This run uses the IHP SG13G2 PDK with a modified .lib file. The gates' delay, capacitance and power values were changed, so the results differ from those of the original IHP SG13G2. The other PDK files (.lef, .gds, wire RC) are unchanged.

==> config.mk <==
export PLATFORM = ihp-sg13g2
export DESIGN_NAME = br_wb_arbiter
export DESIGN_NICKNAME = d
export VERILOG_FILES = /design/src/rtl/br_wb_arbiter_pkg.sv /design/src/rtl/br_scoreboard.sv /design/src/rtl/br_wb_arbiter.sv
export SDC_FILE = /design/constraint.sdc
export NUM_CORES = 1
export LEC_CHECK = 0
export BUFFER_PORTS_ARGS = -buffer_cell sg13g2_buf_2
export CAP_MARGIN = 10
export CELL_PAD_IN_SITES_DETAIL_PLACEMENT = 1
export CELL_PAD_IN_SITES_GLOBAL_PLACEMENT = 1
export CORE_MARGIN = 24
export CORE_UTILIZATION = 38
export CTS_CLUSTER_SIZE = 7
export DETAILED_ROUTE_END_ITERATION = 8
export GPL_TIMING_DRIVEN = 0
export LIB_FILES = /design/modified/sg13g2_stdcell_typ_1p20V_25C.lib
export PLACE_DENSITY = 0.76
export SYNTH_ARGS = -nofsm -noshare
export SYNTH_HDL_FRONTEND = slang
export SYNTH_SLANG_ARGS = --single-unit
export TNS_END_PERCENT = 100
==> constraint.sdc <==
create_clock -name clk -period 1.6 [get_ports clk]
set_clock_uncertainty 0.2 [all_clocks]
set_input_delay 0.08 -clock clk [delete_from_list [all_inputs] [get_ports clk]]
set_output_delay 0.08 -clock clk [all_outputs]
set_load 0.1 [all_outputs]
==> src/rtl/br_wb_arbiter_pkg.sv <==
// Shared definitions for the BR writeback arbiter: default widths and grant encodings.
package br_wb_arbiter_pkg;

  localparam int unsigned AddrWDef = 5;
  localparam int unsigned DataWDef = 32;

  typedef enum logic {
    GntAlu = 1'b0,
    GntLd  = 1'b1
  } gnt_e;

endpackage

==> src/rtl/br_scoreboard.sv <==
// Busy scoreboard for the register bank: one bit per register with a pending result.
module br_scoreboard #(
  parameter int unsigned ADDR_W = 5
) (
  input  logic              clk,
  input  logic              rst,
  input  logic              set_en,
  input  logic [ADDR_W-1:0] set_addr,
  input  logic              clr_en,
  input  logic [ADDR_W-1:0] clr_addr,
  input  logic [ADDR_W-1:0] q_a1,
  input  logic [ADDR_W-1:0] q_a2,
  output logic              q_busy1,
  output logic              q_busy2
);

  localparam int unsigned NumRegs = 2 ** ADDR_W;

  logic [NumRegs-1:0] busy_q, busy_d;

  // Set is applied after clear so a newer producer keeps the register busy.
  always_comb begin
    busy_d = busy_q;
    if (clr_en) busy_d[clr_addr] = 1'b0;
    if (set_en && (set_addr != '0)) busy_d[set_addr] = 1'b1;
  end

  always_ff @(posedge clk) begin
    if (rst) busy_q <= '0;
    else     busy_q <= busy_d;
  end

  assign q_busy1 = (q_a1 != '0) && busy_q[q_a1];
  assign q_busy2 = (q_a2 != '0) && busy_q[q_a2];

endmodule

==> src/rtl/br_wb_arbiter.sv <==
// Arbitrates the single BR write port between the ALU and load writeback paths and
// tracks in-flight destination registers.
module br_wb_arbiter
  import br_wb_arbiter_pkg::*;
#(
  parameter int unsigned ADDR_W = AddrWDef,
  parameter int unsigned DATA_W = DataWDef,
  parameter bit          RR_EN  = 1'b1
) (
  input  logic              clk,
  input  logic              rst,
  input  logic              req0_valid,
  input  logic [ADDR_W-1:0] req0_addr,
  input  logic [DATA_W-1:0] req0_data,
  output logic              req0_ready,
  input  logic              req1_valid,
  input  logic [ADDR_W-1:0] req1_addr,
  input  logic [DATA_W-1:0] req1_data,
  output logic              req1_ready,
  output logic [ADDR_W-1:0] a3,
  output logic [DATA_W-1:0] wd3,
  output logic              we3,
  output logic              grant_id,
  input  logic              issue_valid,
  input  logic [ADDR_W-1:0] issue_rd,
  input  logic [ADDR_W-1:0] q_a1,
  input  logic [ADDR_W-1:0] q_a2,
  output logic              q_busy1,
  output logic              q_busy2
);

  gnt_e              last_grant_q;
  gnt_e              sel;
  logic              accept;
  logic [ADDR_W-1:0] wr_addr;
  logic [DATA_W-1:0] wr_data;

  always_comb begin
    req0_ready = 1'b0;
    req1_ready = 1'b0;
    if (!rst) begin
      if (req0_valid && req1_valid) begin
        if (RR_EN && (last_grant_q == GntAlu)) req1_ready = 1'b1;
        else                                   req0_ready = 1'b1;
      end else begin
        req0_ready = req0_valid;
        req1_ready = req1_valid;
      end
    end
  end

  assign accept  = req0_ready | req1_ready;
  assign sel     = req1_ready ? GntLd : GntAlu;
  assign wr_addr = req1_ready ? req1_addr : req0_addr;
  assign wr_data = req1_ready ? req1_data : req0_data;

  // Writes to x0 still consume the grant but never reach BR.
  always_ff @(posedge clk) begin
    if (rst) begin
      a3           <= '0;
      wd3          <= '0;
      we3          <= 1'b0;
      grant_id     <= 1'b0;
      last_grant_q <= GntLd;
    end else begin
      we3 <= 1'b0;
      if (accept) begin
        a3           <= wr_addr;
        wd3          <= wr_data;
        we3          <= (wr_addr != '0);
        grant_id     <= sel;
        last_grant_q <= sel;
      end
    end
  end

  br_scoreboard #(
    .ADDR_W (ADDR_W)
  ) u_scoreboard (
    .clk      (clk),
    .rst      (rst),
    .set_en   (issue_valid),
    .set_addr (issue_rd),
    .clr_en   (we3),
    .clr_addr (a3),
    .q_a1     (q_a1),
    .q_a2     (q_a2),
    .q_busy1  (q_busy1),
    .q_busy2  (q_busy2)
  );

endmodule

==> ihp-sg13g2_excerpts/config.mk <==
# From ihp-sg13g2/config.mk (excerpt)
# The design's config.mk overrides what is set with ?=.
export DONT_USE_CELLS += \
sg13g2_lgcp_1 \
sg13g2_sighold \
sg13g2_slgcp_1 \
sg13g2_dfrbp_2
export IO_PLACER_V ?= Metal2
export IO_PLACER_H ?= Metal3
export CORE_MARGIN ?= 17.5
export PLACE_DENSITY ?= 0.65
export MIN_ROUTING_LAYER    ?= Metal2
export MAX_ROUTING_LAYER    ?= Metal5
==> ihp-sg13g2_excerpts/tech.lef <==
# From ihp-sg13g2/lef/sg13g2_tech.lef (excerpt)
LAYER Metal1
  TYPE ROUTING ;
  DIRECTION HORIZONTAL ;
  PITCH 0.42 ;
  WIDTH 0.16 ;
END Metal1
LAYER Metal2
  TYPE ROUTING ;
  DIRECTION VERTICAL ;
  PITCH 0.48 ;
  WIDTH 0.20 ;
END Metal2
LAYER Metal3
  TYPE ROUTING ;
  DIRECTION HORIZONTAL ;
  PITCH 0.42 ;
  WIDTH 0.20 ;
END Metal3
LAYER Metal4
  TYPE ROUTING ;
  DIRECTION VERTICAL ;
  PITCH 0.48 ;
  WIDTH 0.20 ;
END Metal4
LAYER Metal5
  TYPE ROUTING ;
  DIRECTION HORIZONTAL ;
  PITCH 0.42 ;
  WIDTH 0.20 ;
END Metal5
# From ihp-sg13g2/lef/sg13g2_stdcell.lef (excerpt)
SITE CoreSite
  CLASS CORE ;
  SIZE 0.48 BY 3.78 ;
END CoreSite
==> ihp-sg13g2_excerpts/setRC.tcl <==
# From ihp-sg13g2/setRC.tcl (excerpt)
# kohm/um and pF/um, for estimates until the routed wires are extracted.
set_layer_rc -layer Metal2 -resistance 2.53519E-03 -capacitance 1.69121E-04
set_layer_rc -layer Metal3 -resistance 1.54329E-03 -capacitance 1.82832E-04
set_layer_rc -layer Metal4 -resistance 6.31424E-04 -capacitance 1.66454E-04
set_layer_rc -layer Metal5 -resistance 6.84051E-04 -capacitance 8.57431E-05
set_wire_rc -signal -resistance 2.07259E-03 -capacitance 1.73072E-04
set_wire_rc -clock -resistance 2.48603E-03 -capacitance 1.44812E-04
==> ihp-sg13g2_excerpts/modified/cells.lib <==
/* Modified .lib (not the original IHP SG13G2 values) */
/* An excerpt, not the whole library; the values are the modified ones that the flow read. It holds,
   for a selection of cell families, the type with the most total area after synthesis of run 1. It
   also covers part of the worst setup path after synthesis of run 1. Some of that path's arcs have
   their delay table, with only the index points near the path's slews and loads. Where several
   tables fit an arc's edges, the slowest sets its delay; tables that set no delay on this path are
   left out. The other tables are samples, cut to their first index points. Everything else is left
   out. */
/* /design/modified/sg13g2_stdcell_typ_1p20V_25C.lib (modified) */
library (sg13g2_stdcell_typ_1p20V_25C) {
  delay_model : table_lookup;
  capacitive_load_unit (1,pf);
  leakage_power_unit : "1pW";
  time_unit : "1ns";
  voltage_unit : "1V";
  nom_voltage : 1.2;
  power_lut_template (POWER_7x7ds1) {
    variable_1 : input_transition_time;
    variable_2 : total_output_net_capacitance;
  }
  lu_table_template (TIMING_DELAY_7x7ds1) {
    variable_1 : input_net_transition;
    variable_2 : total_output_net_capacitance;
  }
  power_lut_template (passive_POWER_7x1ds1) {
    variable_1 : input_transition_time;
  }
  cell (sg13g2_a221oi_1) {
    area : 14.5152;
    cell_leakage_power : 225.734;
    pin (Y) {
      direction : "output";
      function : "!((A1*A2)+(B1*B2)+C1)";
      timing () {
        related_pin : "A1";
        timing_sense : negative_unate;
        timing_type : combinational;
        cell_rise (TIMING_DELAY_7x7ds1) {
          index_1 ("0.0186, 0.0966");
          index_2 ("0.001, 0.0234");
          values ( \
            "0.103586, 0.298129", \
            "0.131083, 0.327666" \
          );
        }
      }
      internal_power () {
        related_pin : "C1";
        rise_power (POWER_7x7ds1) {
          index_1 ("0.0186, 0.0966, 0.174");
          index_2 ("0.001, 0.0234");
          values ( \
            "0.00284555, 0.00308414", \
            "0.00273615, 0.00290166", \
            "0.00283892, 0.00290544" \
          );
        }
      }
    }
    pin (A1) {
      direction : "input";
      capacitance : 0.00355986;
      rise_capacitance : 0.0035295;
      fall_capacitance : 0.00359022;
    }
    pin (A2) {
      direction : "input";
      capacitance : 0.00360296;
      rise_capacitance : 0.00366091;
      fall_capacitance : 0.00354503;
    }
    pin (B1) {
      direction : "input";
      capacitance : 0.00350944;
      rise_capacitance : 0.00349945;
      fall_capacitance : 0.00351942;
    }
    pin (B2) {
      direction : "input";
      capacitance : 0.00362471;
      rise_capacitance : 0.0037023;
      fall_capacitance : 0.00354713;
    }
    pin (C1) {
      direction : "input";
      capacitance : 0.00342708;
      rise_capacitance : 0.00352004;
      fall_capacitance : 0.00333412;
    }
  }
  cell (sg13g2_and4_1) {
    area : 14.5152;
    cell_leakage_power : 189.886;
    pin (X) {
      direction : "output";
      function : "(A*B*C*D)";
      timing () {
        related_pin : "A";
        timing_sense : positive_unate;
        timing_type : combinational;
        cell_rise (TIMING_DELAY_7x7ds1) {
          index_1 ("0.0186, 0.0966, 0.174");
          index_2 ("0.001, 0.0234");
          values ( \
            "0.186604, 0.322506", \
            "0.23593, 0.372957", \
            "0.276217, 0.414748" \
          );
        }
      }
      internal_power () {
        related_pin : "D";
        rise_power (POWER_7x7ds1) {
          index_1 ("0.0186, 0.0966");
          index_2 ("0.001, 0.0234, 0.039");
          values ( \
            "0.0132315, 0.0135429, 0.0135922", \
            "0.0129743, 0.0133658, 0.0134036" \
          );
        }
      }
    }
    pin (A) {
      direction : "input";
      capacitance : 0.00282003;
      rise_capacitance : 0.00280412;
      fall_capacitance : 0.00283594;
    }
    pin (B) {
      direction : "input";
      capacitance : 0.00296999;
      rise_capacitance : 0.00301101;
      fall_capacitance : 0.00292896;
    }
    pin (C) {
      direction : "input";
      capacitance : 0.00296452;
      rise_capacitance : 0.00301661;
      fall_capacitance : 0.00291242;
    }
    pin (D) {
      direction : "input";
      capacitance : 0.00297399;
      rise_capacitance : 0.00303732;
      fall_capacitance : 0.00291064;
    }
  }
  cell (sg13g2_buf_1) {
    area : 7.2576;
    cell_leakage_power : 124.658;
    pin (X) {
      direction : "output";
      function : "A";
    }
    pin (A) {
      direction : "input";
      capacitance : 0.00287451;
      rise_capacitance : 0.00291177;
      fall_capacitance : 0.00283724;
    }
  }
  cell (sg13g2_buf_2) {
    area : 9.072;
    pin (X) {
      direction : "output";
      function : "A";
      timing () {
        related_pin : "A";
        timing_sense : positive_unate;
        timing_type : combinational;
        cell_rise (TIMING_DELAY_7x7ds1) {
          index_1 ("0.0186, 0.0966, 0.174");
          index_2 ("0.001, 0.0468, 0.078, 0.1296");
          values ( \
            "0.0841024, 0.189303, 0.254951, 0.362877", \
            "0.140263, 0.247085, 0.31266, 0.420512", \
            "0.1766, 0.285643, 0.35132, 0.459305" \
          );
        }
      }
    }
    pin (A) {
      direction : "input";
      capacitance : 0.00332646;
      rise_capacitance : 0.00338201;
      fall_capacitance : 0.00327091;
    }
  }
  cell (sg13g2_dfrbpq_1) {
    area : 48.9888;
    cell_leakage_power : 898.508;
    pin (Q) {
      direction : "output";
      function : "IQ";
      timing () {
        related_pin : "CLK";
        timing_sense : non_unate;
        timing_type : rising_edge;
        cell_rise (TIMING_DELAY_7x7ds1) {
          index_1 ("0.0186, 0.0966");
          index_2 ("0.001, 0.0234, 0.039");
          values ( \
            "0.181322, 0.257005, 0.307252", \
            "0.224904, 0.301254, 0.351635" \
          );
        }
      }
    }
    pin (CLK) {
      direction : "input";
      capacitance : 0.00296356;
      rise_capacitance : 0.0031772;
      fall_capacitance : 0.0027143;
      internal_power () {
        rise_power (passive_POWER_7x1ds1) {
          index_1 ("0.0186, 0.0966, 0.174");
          values ( \
            "0.0106049, 0.0102341, 0.0102594" \
          );
        }
      }
    }
    pin (D) {
      direction : "input";
      capacitance : 0.00151899;
      rise_capacitance : 0.0015082;
      fall_capacitance : 0.0015298;
    }
    pin (RESET_B) {
      direction : "input";
      capacitance : 0.00544273;
      rise_capacitance : 0.00545335;
      fall_capacitance : 0.00543387;
    }
    ff (IQ,IQN) {
      clear : "RESET_B'";
      clocked_on : "CLK";
      next_state : "D";
    }
  }
  cell (sg13g2_inv_1) {
    area : 5.4432;
    cell_leakage_power : 126.636;
    pin (Y) {
      direction : "output";
      function : "!(A)";
      timing () {
        related_pin : "A";
        timing_sense : negative_unate;
        timing_type : combinational;
        cell_rise (TIMING_DELAY_7x7ds1) {
          index_1 ("0.0186, 0.0966");
          index_2 ("0.001, 0.0234");
          values ( \
            "0.0207703, 0.0857459", \
            "0.0402317, 0.128653" \
          );
        }
      }
    }
    pin (A) {
      direction : "input";
      capacitance : 0.00252336;
      rise_capacitance : 0.0025689;
      fall_capacitance : 0.00247782;
    }
  }
  cell (sg13g2_mux2_1) {
    area : 18.144;
    pin (X) {
      direction : "output";
      function : "(!S*A0)+(S*A1)";
      timing () {
        related_pin : "A1";
        timing_sense : positive_unate;
        timing_type : combinational;
        cell_fall (TIMING_DELAY_7x7ds1) {
          index_1 ("0.0186, 0.0966");
          index_2 ("0.001, 0.0234, 0.039");
          values ( \
            "0.139671, 0.247346, 0.30137", \
            "0.185292, 0.294389, 0.348695" \
          );
        }
      }
    }
    pin (A0) {
      direction : "input";
      capacitance : 0.0035591;
      rise_capacitance : 0.00361345;
      fall_capacitance : 0.00350474;
    }
    pin (A1) {
      direction : "input";
      capacitance : 0.0036923;
      rise_capacitance : 0.00374643;
      fall_capacitance : 0.00363817;
    }
    pin (S) {
      direction : "input";
      capacitance : 0.0064644;
      rise_capacitance : 0.00652364;
      fall_capacitance : 0.00640516;
    }
  }
  cell (sg13g2_mux4_1) {
    area : 38.1024;
    cell_leakage_power : 804.407;
    pin (X) {
      direction : "output";
      function : "(A0*(!S0*!S1))+(A1*(S0*!S1))+(A2*(!S0*S1))+(A3*(S0*S1))";
      timing () {
        related_pin : "S0";
        timing_sense : negative_unate;
        timing_type : combinational;
        when : "(A2 * !A3 * S1)";
        cell_fall (TIMING_DELAY_7x7ds1) {
          index_1 ("0.0966, 0.174");
          index_2 ("0.001, 0.0234");
          values ( \
            "0.337576, 0.453933", \
            "0.373946, 0.490176" \
          );
        }
      }
    }
    pin (A0) {
      direction : "input";
      capacitance : 0.00356147;
      rise_capacitance : 0.00361713;
      fall_capacitance : 0.00350582;
    }
    pin (A1) {
      direction : "input";
      capacitance : 0.00353247;
      rise_capacitance : 0.0035847;
      fall_capacitance : 0.00348024;
    }
    pin (A2) {
      direction : "input";
      capacitance : 0.00355974;
      rise_capacitance : 0.00361318;
      fall_capacitance : 0.0035063;
    }
    pin (A3) {
      direction : "input";
      capacitance : 0.0036388;
      rise_capacitance : 0.00369074;
      fall_capacitance : 0.00358684;
    }
    pin (S0) {
      direction : "input";
      capacitance : 0.0105584;
      rise_capacitance : 0.0125832;
      fall_capacitance : 0.00853363;
    }
    pin (S1) {
      direction : "input";
      capacitance : 0.0064231;
      rise_capacitance : 0.00649382;
      fall_capacitance : 0.00635238;
    }
  }
  cell (sg13g2_nand2_1) {
    area : 7.2576;
    cell_leakage_power : 87.7452;
    pin (Y) {
      direction : "output";
      function : "!(A*B)";
    }
    pin (A) {
      direction : "input";
      capacitance : 0.00285707;
      rise_capacitance : 0.00289836;
      fall_capacitance : 0.00281578;
    }
    pin (B) {
      direction : "input";
      capacitance : 0.00294834;
      rise_capacitance : 0.00306507;
      fall_capacitance : 0.0028316;
    }
  }
  cell (sg13g2_nand3b_1) {
    area : 12.7008;
    pin (Y) {
      direction : "output";
      function : "!(!A_N*B*C)";
      timing () {
        related_pin : "C";
        timing_sense : negative_unate;
        timing_type : combinational;
        cell_rise (TIMING_DELAY_7x7ds1) {
          index_1 ("0.0186, 0.0966");
          index_2 ("0.001, 0.0234, 0.039");
          values ( \
            "0.0538814, 0.164368, 0.238817", \
            "0.106237, 0.239138, 0.31517" \
          );
        }
      }
    }
    pin (A_N) {
      direction : "input";
      capacitance : 0.00220033;
      rise_capacitance : 0.00222999;
      fall_capacitance : 0.00217066;
    }
    pin (B) {
      direction : "input";
      capacitance : 0.00294336;
      rise_capacitance : 0.003048;
      fall_capacitance : 0.00283871;
    }
    pin (C) {
      direction : "input";
      capacitance : 0.00295994;
      rise_capacitance : 0.00308004;
      fall_capacitance : 0.00283984;
    }
  }
  cell (sg13g2_nand4_1) {
    area : 10.8864;
    pin (Y) {
      direction : "output";
      function : "!(A*B*C*D)";
      timing () {
        related_pin : "C";
        timing_sense : negative_unate;
        timing_type : combinational;
        cell_fall (TIMING_DELAY_7x7ds1) {
          index_1 ("0.0186, 0.0966, 0.174");
          index_2 ("0.0648, 0.108, 0.18");
          values ( \
            "0.995046, 1.57367, 2.53906", \
            "1.04803, 1.62753, 2.59292", \
            "1.09391, 1.67361, 2.63904" \
          );
        }
      }
    }
    pin (A) {
      direction : "input";
      capacitance : 0.00284232;
      rise_capacitance : 0.00287345;
      fall_capacitance : 0.00281118;
    }
    pin (B) {
      direction : "input";
      capacitance : 0.00298024;
      rise_capacitance : 0.00307591;
      fall_capacitance : 0.00288455;
    }
    pin (C) {
      direction : "input";
      capacitance : 0.00299878;
      rise_capacitance : 0.00310704;
      fall_capacitance : 0.00289052;
    }
    pin (D) {
      direction : "input";
      capacitance : 0.00296935;
      rise_capacitance : 0.00309006;
      fall_capacitance : 0.00284865;
    }
  }
  cell (sg13g2_nor3_1) {
    area : 9.072;
    cell_leakage_power : 118.855;
    pin (Y) {
      direction : "output";
      function : "!(A+B+C)";
      timing () {
        related_pin : "A";
        timing_sense : negative_unate;
        timing_type : combinational;
        cell_rise (TIMING_DELAY_7x7ds1) {
          index_1 ("0.0186, 0.0966");
          index_2 ("0.001, 0.0234");
          values ( \
            "0.110544, 0.396867", \
            "0.14737, 0.436297" \
          );
        }
      }
    }
    pin (A) {
      direction : "input";
      capacitance : 0.00255933;
      rise_capacitance : 0.00252461;
      fall_capacitance : 0.00259405;
    }
    pin (B) {
      direction : "input";
      capacitance : 0.00256892;
      rise_capacitance : 0.00256075;
      fall_capacitance : 0.0025771;
    }
    pin (C) {
      direction : "input";
      capacitance : 0.00246395;
      rise_capacitance : 0.00252975;
      fall_capacitance : 0.00239814;
    }
  }
  cell (sg13g2_o21ai_1) {
    area : 9.072;
    cell_leakage_power : 168.431;
    pin (Y) {
      direction : "output";
      function : "!((A1+A2)*B1)";
      timing () {
        related_pin : "A1";
        timing_sense : negative_unate;
        timing_type : combinational;
        cell_rise (TIMING_DELAY_7x7ds1) {
          index_1 ("0.0186, 0.0966, 0.174");
          index_2 ("0.001, 0.0234, 0.039");
          values ( \
            "0.0815466, 0.272825, 0.4038", \
            "0.116325, 0.312359, 0.44368", \
            "0.138938, 0.346193, 0.477995" \
          );
        }
      }
    }
    pin (A1) {
      direction : "input";
      capacitance : 0.00401214;
      rise_capacitance : 0.00412237;
      fall_capacitance : 0.00390191;
    }
    pin (A2) {
      direction : "input";
      capacitance : 0.00397531;
      rise_capacitance : 0.00419777;
      fall_capacitance : 0.00375286;
    }
    pin (B1) {
      direction : "input";
      capacitance : 0.00381946;
      rise_capacitance : 0.00392655;
      fall_capacitance : 0.00371237;
    }
  }
  cell (sg13g2_or4_1) {
    area : 14.5152;
    cell_leakage_power : 218.432;
    pin (X) {
      direction : "output";
      function : "(A+B+C+D)";
      timing () {
        related_pin : "A";
        timing_sense : positive_unate;
        timing_type : combinational;
        cell_rise (TIMING_DELAY_7x7ds1) {
          index_1 ("0.0186, 0.0966");
          index_2 ("0.001, 0.0234");
          values ( \
            "0.0925435, 0.187952", \
            "0.151563, 0.246762" \
          );
        }
      }
    }
    pin (A) {
      direction : "input";
      capacitance : 0.00336421;
      rise_capacitance : 0.00338133;
      fall_capacitance : 0.00334708;
    }
    pin (B) {
      direction : "input";
      capacitance : 0.0032463;
      rise_capacitance : 0.00329193;
      fall_capacitance : 0.00320068;
    }
    pin (C) {
      direction : "input";
      capacitance : 0.00320371;
      rise_capacitance : 0.00326998;
      fall_capacitance : 0.00313745;
    }
    pin (D) {
      direction : "input";
      capacitance : 0.00309698;
      rise_capacitance : 0.00323254;
      fall_capacitance : 0.00296141;
    }
  }
  cell (sg13g2_tiehi) {
    area : 7.2576;
    cell_leakage_power : 87.6798;
    pin (L_HI) {
      direction : "output";
      function : "1";
    }
  }
}
# results with the modified .lib
Yosys cells after proc, flatten, opt, wreduce, memory -nomap -nowiden:

Cells that the tools add are included.

* register bits after elaboration: 72
* logic and storage cells: 47

* reductions and logical operators: 11
* muxes and demuxes: 19
* bitwise operators: 5
* magnitude comparators: 6

Operator list (number)
* $mux W32: 3
* $and A32 B32 Y32: 1
* $not A32 Y32: 1
* $or A32 B32 Y32: 1
* $lt A5 B6 Y1 const B: 4
* $reduce_bool A5 Y1: 4
* $mux W1: 11
* $bmux W1 S5: 2
* $demux W1 S5: 2
* $ge A5 B1 Y1 const B: 2
* $logic_and A1 B1 Y1: 6
* $mux W5: 1
* $reduce_or A2 Y1: 1
* $not A1 Y1: 1
* $or A1 B1 Y1: 1

Depth between registers and ports, before layout:

Gate-level depths: netlist of run 1.

* depth in word-level cells: 9
* gate-level depth with buffers: 8
* depth with buffers taken out: 5

Modules after synthesis:

From an unflattened synthesis of run 1, not the netlist that was laid out.

* cell total of the unflattened synthesis: 506
* area, all modules: 8331.7 um2

Modules (own cells, without submodules)
* br_wb_arbiter: area each 4652.1 um2, cells each 277, times used 1, seq. area each 1959.6 um2
* br_scoreboard: area each 3679.6 um2, cells each 229, times used 1, seq. area each 1518.7 um2

Worst setup path before layout of run 1:

OpenSTA, ideal clock, no wires.

* path kind: input-to-output
* from: input port q_a2[0]
* to: output port q_busy2
* data required time: 1.320 ns
* path slack: -1.085 ns
* stages on the path: 5
* arrival time: 2.405 ns
* cells stage by stage: buf_2 -> mux4_1 -> mux2_1 -> nand3b_1 -> nand4_1

* cells in the longest elaborated chain, start to end: 3

RTL lines
* from (decl): RTL line br_wb_arbiter.sv:27 `input logic [ADDR_W-1:0] q_a2,`
* $bmux W1 S5: RTL line br_scoreboard.sv:34 `assign q_busy2 = (q_a2 != '0) && busy_q[q_a2];`
* $mux W1 (implied by the code): RTL line br_scoreboard.sv:34
* $logic_and A1 B1 Y1 *: RTL line br_scoreboard.sv:34
* to (decl): RTL line br_wb_arbiter.sv:29 `output logic q_busy2`

Mark *: on every way between the ends. The rest lies on a longest branch, timed or not. The select of a mux whose other input is x is not followed.

Worst setup path in the final report of run 1:

* from: input port q_a1[1]
* to: output port q_busy1

* cells in the longest elaborated chain, start to end: 3

RTL lines
* from (decl): RTL line br_wb_arbiter.sv:26 `input logic [ADDR_W-1:0] q_a1,`
* $bmux W1 S5: RTL line br_scoreboard.sv:33 `assign q_busy1 = (q_a1 != '0) && busy_q[q_a1];`
* $mux W1 (implied by the code): RTL line br_scoreboard.sv:33
* $logic_and A1 B1 Y1 *: RTL line br_scoreboard.sv:33
* to (decl): RTL line br_wb_arbiter.sv:28 `output logic q_busy1,`

Marked as above.

Cells and area after synthesis of run 1, for the excerpt's cell types:

Instances and area
* dfrbpq_1: number 71, area 3478.2 um2
* a221oi_1: number 39, area 566.1 um2
* and4_1: number 37, area 537.1 um2
* mux4_1: number 14, area 533.4 um2
* nor3_1: number 35, area 317.5 um2
* o21ai_1: number 34, area 308.4 um2
* nand2_1: number 39, area 283.0 um2
* buf_1: number 25, area 181.4 um2
* mux2_1: number 8, area 145.2 um2
* buf_2: number 12, area 108.9 um2
* nand3b_1: number 7, area 88.9 um2
* or4_1: number 3, area 43.5 um2
* inv_1: number 6, area 32.7 um2
* nand4_1: number 2, area 21.8 um2
* tiehi: number 1, area 7.3 um2
* other types (14): number 121, area 1202.9 um2
* all cells: number 454, area 7856.4 um2

Cell delays on the worst setup path before layout of run 1:

OpenSTA, ideal clock, no wires.

* path kind: input-to-output
* input arrival: 0.0800 ns

Arcs
* buf_2: timing arc A to X, transitions rise to rise, slew at the input 0.0000 ns, output load 0.0489 pF, cell delay 0.1800 ns, output arrival 0.2600 ns
* mux4_1: timing arc S0 to X, transitions rise to fall, slew at the input 0.1625 ns, output load 0.0036 pF, cell delay 0.3822 ns, output arrival 0.6423 ns
* mux2_1: timing arc A1 to X, transitions fall to fall, slew at the input 0.0638 ns, output load 0.0028 pF, cell delay 0.1750 ns, output arrival 0.8173 ns
* nand3b_1: timing arc C to Y, transitions fall to rise, slew at the input 0.0515 ns, output load 0.0031 pF, cell delay 0.0872 ns, output arrival 0.9046 ns
* nand4_1: timing arc C to Y, transitions rise to fall, slew at the input 0.0684 ns, output load 0.1000 pF, cell delay 1.5008 ns, output arrival 2.4054 ns

* arrival time: 2.4054 ns
* data required time: 1.3200 ns
* path slack: -1.0854 ns

# results with the modified .lib
==> results.toml, run 1 <==
[setup_path]
crit_start = "q_a1[1]"
path_max_fanout = 8
slowest_stage = "mux4_1"
rr_endpoint = "wd3[26]"
arrival_ns = 1.96
cpPeakStageDelay_ns = 0.52
start_kind = "input pin"
crit_required_ns = 1.32
path_cells = "buf_16 > buf_1 > mux4_1 > mux2_1 > nand3b_1 > nand4_1 > buf_4"
r2r-start = "last_grant_q"
setup.worst_path.end_class = "output port"
reg2regPathDepth = 10
worst-setup-path-type = "in -> out"
rrSetupSlack_ns = -0.55

[yosys]
yosys_register_bits = 71
ys_types = 29
synthTopCellsByArea = "dfrbpq_1 (44%), a221oi_1 (7.2%), and4_1 (6.8%), mux4_1 (6.8%), nor3_1 (4.0%)"
synth_mux_area_frac = 0.0864
synthFlopType = "dfrbpq_1"
netlist_area_um2 = 7860
synthSimpleGateAreaFrac = 0.249
synth_comb_area_leader = "simple AND/OR/NAND/NOR gates"
synth_common_cells = "dfrbpq_1 (71), nor2_1 (42), a221oi_1 (39), nand2_1 (39), and4_1 (37)"
synth_xor_area_frac = 0
synth_compound_area_frac = 0.148
synth_top_area_frac = 0.443
yosysMostFrequentCell = "dfrbpq_1"
seq_area_frac_synth = 0.443
synth_top_cell_by_area = "dfrbpq_1"
syn_inst = 454
syn_avg_cell_area_um2 = 17.3
yosysWarnings = 1

[timing]
slew_headroom = 0.790
hold_violations = 0
maxSlewViolCount = 0
setup_viol = 50
finalCritPeriodShare = 1.40
fin_ws_ns = -0.644
max_freq_mhz = 446
drv_fanout = 1
rsz0062_at_grt = "yes"
min_period_ns = 2.24
worst_slew_pin_slew_ns = 0.527

[pwr]
p_total_mw = 6.14
power_density_nw_per_um2 = 439
p_leak_nw = 589
peakVddDrop_mv = 20.1

[clock_network]
ctsHtreeMaxLevel = 4
cts.clk_slew.worst_paths_ns = 0.05
clk_latency_ns = 0.53
ctsLongestPathBuffers = 2
cts_sinks = 71
cts_tree = "done"
clockRootBuffer = "buf_8"
cts_made_buffers = 17

[outcome]
violations = "max-fanout violations, negative setup slack"
outcome = "complete, but fails checks"

[placement]
gp_congestion = 0.568
dp_hpwl_um = 19300
numPortBuffers = 130
preCtsSetupSlack_ns = -1.06
dp.cells = 693
post_dp_cell_area_um2 = 9980

[cells_and_area]
nets = 926
drive_gt1_frac = 0.375
area_growth_pct = 77.9
final_cell_count_no_fill = 843
diodes = 0
fin_area_um2 = 14000

[die]
fp.dieH_um = 192
start_util = 0.391
core-area_um2 = 20100
rows = 37
taps = 0
io_pins = 137
die_area_um2 = 36800
die_w_um = 192

[routing]
via_per_inst = 6.92
routedWlPerCell_um = 44.0
drt-pass1-iter-count = 5
drc_errors = 0
drtAntennaViolNets = 0
vias = 5833
totalWireLength_um = 37100
drt_iter0_markers = 618

[global_route]
antenna_found_initial = 0
grt_start_max_net_pins = 17
grt_pass1_wl_um = 48200
overflow = 0
grtUsageTotal = 0.120
grt_pass1_vias = 5693

[run]
drv_cap = 0

[min_path]
min_path_type = "in -> reg"
holdPathEnd = "wd3[12]"
hp-start = "rst"
whs_path_depth = 4
[area by class of cell]
cell class	count	area, um2
fill	1216	6100
timing repair buffer	294	4190
multi-input combinational	324	4080
sequential	71	3520
clock buffer	26	831
buffer	46	757
tie	71	515
inverter	7	65.3
clock inverter	4	21.8
[worst max-delay path: cells and delay by family]
kind,cells,cell delay (ns)
buffers and inverters,3,0.82
AND/OR/NAND/NOR,2,0.33
multiplexers,2,0.74
[routing by layer]
metal   track usage  vias up  wire [um]
Metal5            0        -         66
Metal4       0.0149       10       3200
Metal3        0.154      369      13700
Metal2        0.335     2981      20100
Metal1            -     2473          -
[sequential cells by signal (all words and copies together), names as in the netlist]
signal,count
a3,5
grant_id,1
last_grant_q,1
u_scoreboard.busy_q,31
wd3,32
we3,1
[power by group]
part / total [mW] / internal (mW) / switching (mW)
clock network: 2.41 / 1.59 / 0.816
logic: 1.28 / 0.534 / 0.744
registers: 2.45 / 2.40 / 0.0549
total: 6.14 / 4.53 / 1.62
[layout by cell type, fill, tap and decap left out, drive strengths merged]
cell / count
o21ai: 34
nand2: 40
dlygate4sd3: 90
a221oi: 39
or4: 3
dfrbpq: 71
and2: 2
mux4: 14
tiehi: 71
nand2b: 5
inv: 11
nor3: 43
nor2b: 9
nor4: 1
a21oi: 32
buf: 276
nor2: 42
nand4: 2
and4: 37
mux2: 8
nand3b: 7
nand3: 6
[kinds of logic (layout without fill, tap and decap cells)]
group | count (synthesis) | in the layout
DFF | 71 | 71
muxes | 22 | 22
buffers and inverters | 58 | 377
other | 1 | 71
and+or+nand+nor | 197 | 197
AOI/OAI and AO/OA | 105 | 105
[what timing repair did]
action / in CTS / in global routing
hold buffers: 90 / 0
gates resized for setup: 113 / 103
setup buffers: 19 / 21
endpoints found under the setup margin: 61 / 74
pin swaps: 13 / 40
endpoints found under the hold margin: 70 / 0
[worst max path at each step]
stage / end / slack [ns] / cells past startpoint
floorplan: q_busy2 / -0.92 / 5
global placement: req0_ready / -0.18 / 8
detailed placement: wd3[29] / -1.06 / 11
CTS: q_busy1 / -0.64 / 5
global route: q_busy1 / -0.74 / 5
finish: q_busy1 / -0.64 / 7
[through the flow]
| step | hold slack [ns] | utilization | TNS [ns] |
|---|---|---|---|
| after CTS | 0.0192 | 0.659 | -14.74 |
| final | 0.0934 | 0.696 | -18.86 |
| after global routing | 0.0597 | 0.696 | -20.65 |
| after floorplan | 0.0537 | - | -2.15 |
| after global placement | 0.158 | 0.483 | -3.29 |
| after detailed placement | 0.162 | 0.497 | -32.97 |
(Power assumes the default switching activity.)
==> inputs of run 2 (changes only) <==
- RECOVER_POWER: unset -> 50
# results with the modified .lib
==> results.toml, run 2 (synthesis results as in run 1) <==
[timing]
fin_ws_ns = -0.651
drv_fanout = 1
tns_ns = -19.22
max_freq_mhz = 444
finalCritPeriodShare = 1.41
setup_viol = 61
slew_headroom = 0.788
hold_slack_ns = 0.151
worst_slew_pin_slew_ns = 0.531
maxSlewViolCount = 0
rsz0062_at_grt = "yes"
hold_violations = 0
min_period_ns = 2.25

[cells_and_area]
largest_reg_flops = 32
drive_gt1_frac = 0.369
top_register = "wd3"
final_common_cell = "buf_2"
final_core_util = 0.695
final_cell_count_no_fill = 843
final_cell_mix = "buf_2 (155), dlygate4sd3_1 (90), tiehi (71)"
area_growth_pct = 77.6
diodes = 0
largestRegisters = "wd3 (32), u_scoreboard.busy_q (31), a3 (5)"
nets = 926

[global_route]
grt_pass1_vias = 5693
antenna_found_initial = 0
grtUsageTotal = 0.120
grt_pass1_wl_um = 48200
grt_start_max_net_pins = 17
overflow = 0

[clock_network]
clk_latency_ns = 0.53
cts_sinks = 71
cts_tree = "done"
ctsLongestPathBuffers = 2
ctsHtreeMaxLevel = 4
cts_made_buffers = 17
cts.clk_slew.worst_paths_ns = 0.05
clockRootBuffer = "buf_8"

[routing]
drt_iter0_markers = 628
drc_errors = 0
vias = 5867
totalWireLength_um = 37100
drt-pass1-iter-count = 5
via_per_inst = 6.96
drtAntennaViolNets = 0
routedWlPerCell_um = 44.0

[placement]
numPortBuffers = 130
gp_congestion = 0.568
dp.cells = 693
dp_hpwl_um = 19300

[min_path]
hp-start = "rst"
min_path_type = "in -> reg"
whs_path_depth = 4
holdPathEnd = "wd3[12]"

[setup_path]
path_max_fanout = 8
reg2regPathDepth = 10
r2r-start = "last_grant_q"
crit_required_ns = 1.32
worst-setup-path-type = "in -> out"
setup.worst_path.end_class = "output port"
rr_endpoint = "wd3[21]"
arrival_ns = 1.97
rrSetupSlack_ns = -0.57
start_kind = "input pin"

[outcome]
violations = "max-fanout violations, negative setup slack"
outcome = "complete, but fails checks"

[die]
start_util = 0.391
taps = 0
die_w_um = 192
io_pins = 137
die_area_um2 = 36800
core-area_um2 = 20100
fp.dieH_um = 192
rows = 37

[pwr]
power_density_nw_per_um2 = 440
peakVddDrop_mv = 20.0
p_leak_nw = 590

[run]
drv_cap = 0
[run 2: through the flow]
step	setup slack, ns	total power [mW]	area, um2
after floorplan	-0.922	3.04	8510
after global placement	-0.180	3.27	9690
after detailed placement	-1.06	3.32	9980
after CTS	-0.639	5.91	13200
after global routing	-0.737	6.28	14000
final	-0.651	6.14	14000
[run 2: power by group]
group | switching [mW] | total (mW) | internal (mW)
registers | 0.0551 | 2.45 | 2.40
clock network | 0.816 | 2.41 | 1.59
logic | 0.746 | 1.28 | 0.532
[run 2: routing by layer]
layer / GRT usage / wire length, um / vias to the layer above
Metal5: 0 / 27 / -
Metal4: 0.0149 / 3000 / 4
Metal3: 0.154 / 13800 / 364
Metal2: 0.335 / 20300 / 3024
Metal1: - / - / 2475
[run 2: final cells by class]
type,instances,area (um2)
buffer,46,748
fill,1218,6120
timing repair buffer,294,4180
multi-input combinational,324,4080
clock inverter,4,21.8
tie,71,515
clock buffer,26,831
inverter,7,65.3
sequential,71,3510
[run 2: worst max-delay path, cell delays in order]
cell      delay (ns)
buf_16          0.08
buf_1           0.44
mux4_1          0.52
mux2_1          0.22
nand3b_1        0.11
nand4_1         0.22
buf_4           0.30
[run 2: what timing repair did]
item                                    CTS  global route
hold buffers                             90             0
setup buffers                            19            21
pin swaps                                13            40
endpoints found under the hold margin    70             0
gates resized for setup                 113           103
endpoints found under the setup margin   61            74
[run 2: how the worst max path moves through the flow]
stage                 endpoint                     from  cells after the start
floorplan              q_busy2                  q_a2[1]                      5
global placement    req0_ready             last_grant_q                      8
detailed placement     wd3[29]                      rst                     11
CTS                    q_busy1  u_scoreboard.busy_q[26]                      5
global route           q_busy1  u_scoreboard.busy_q[10]                      5
finish                 q_busy1                  q_a1[1]                      7
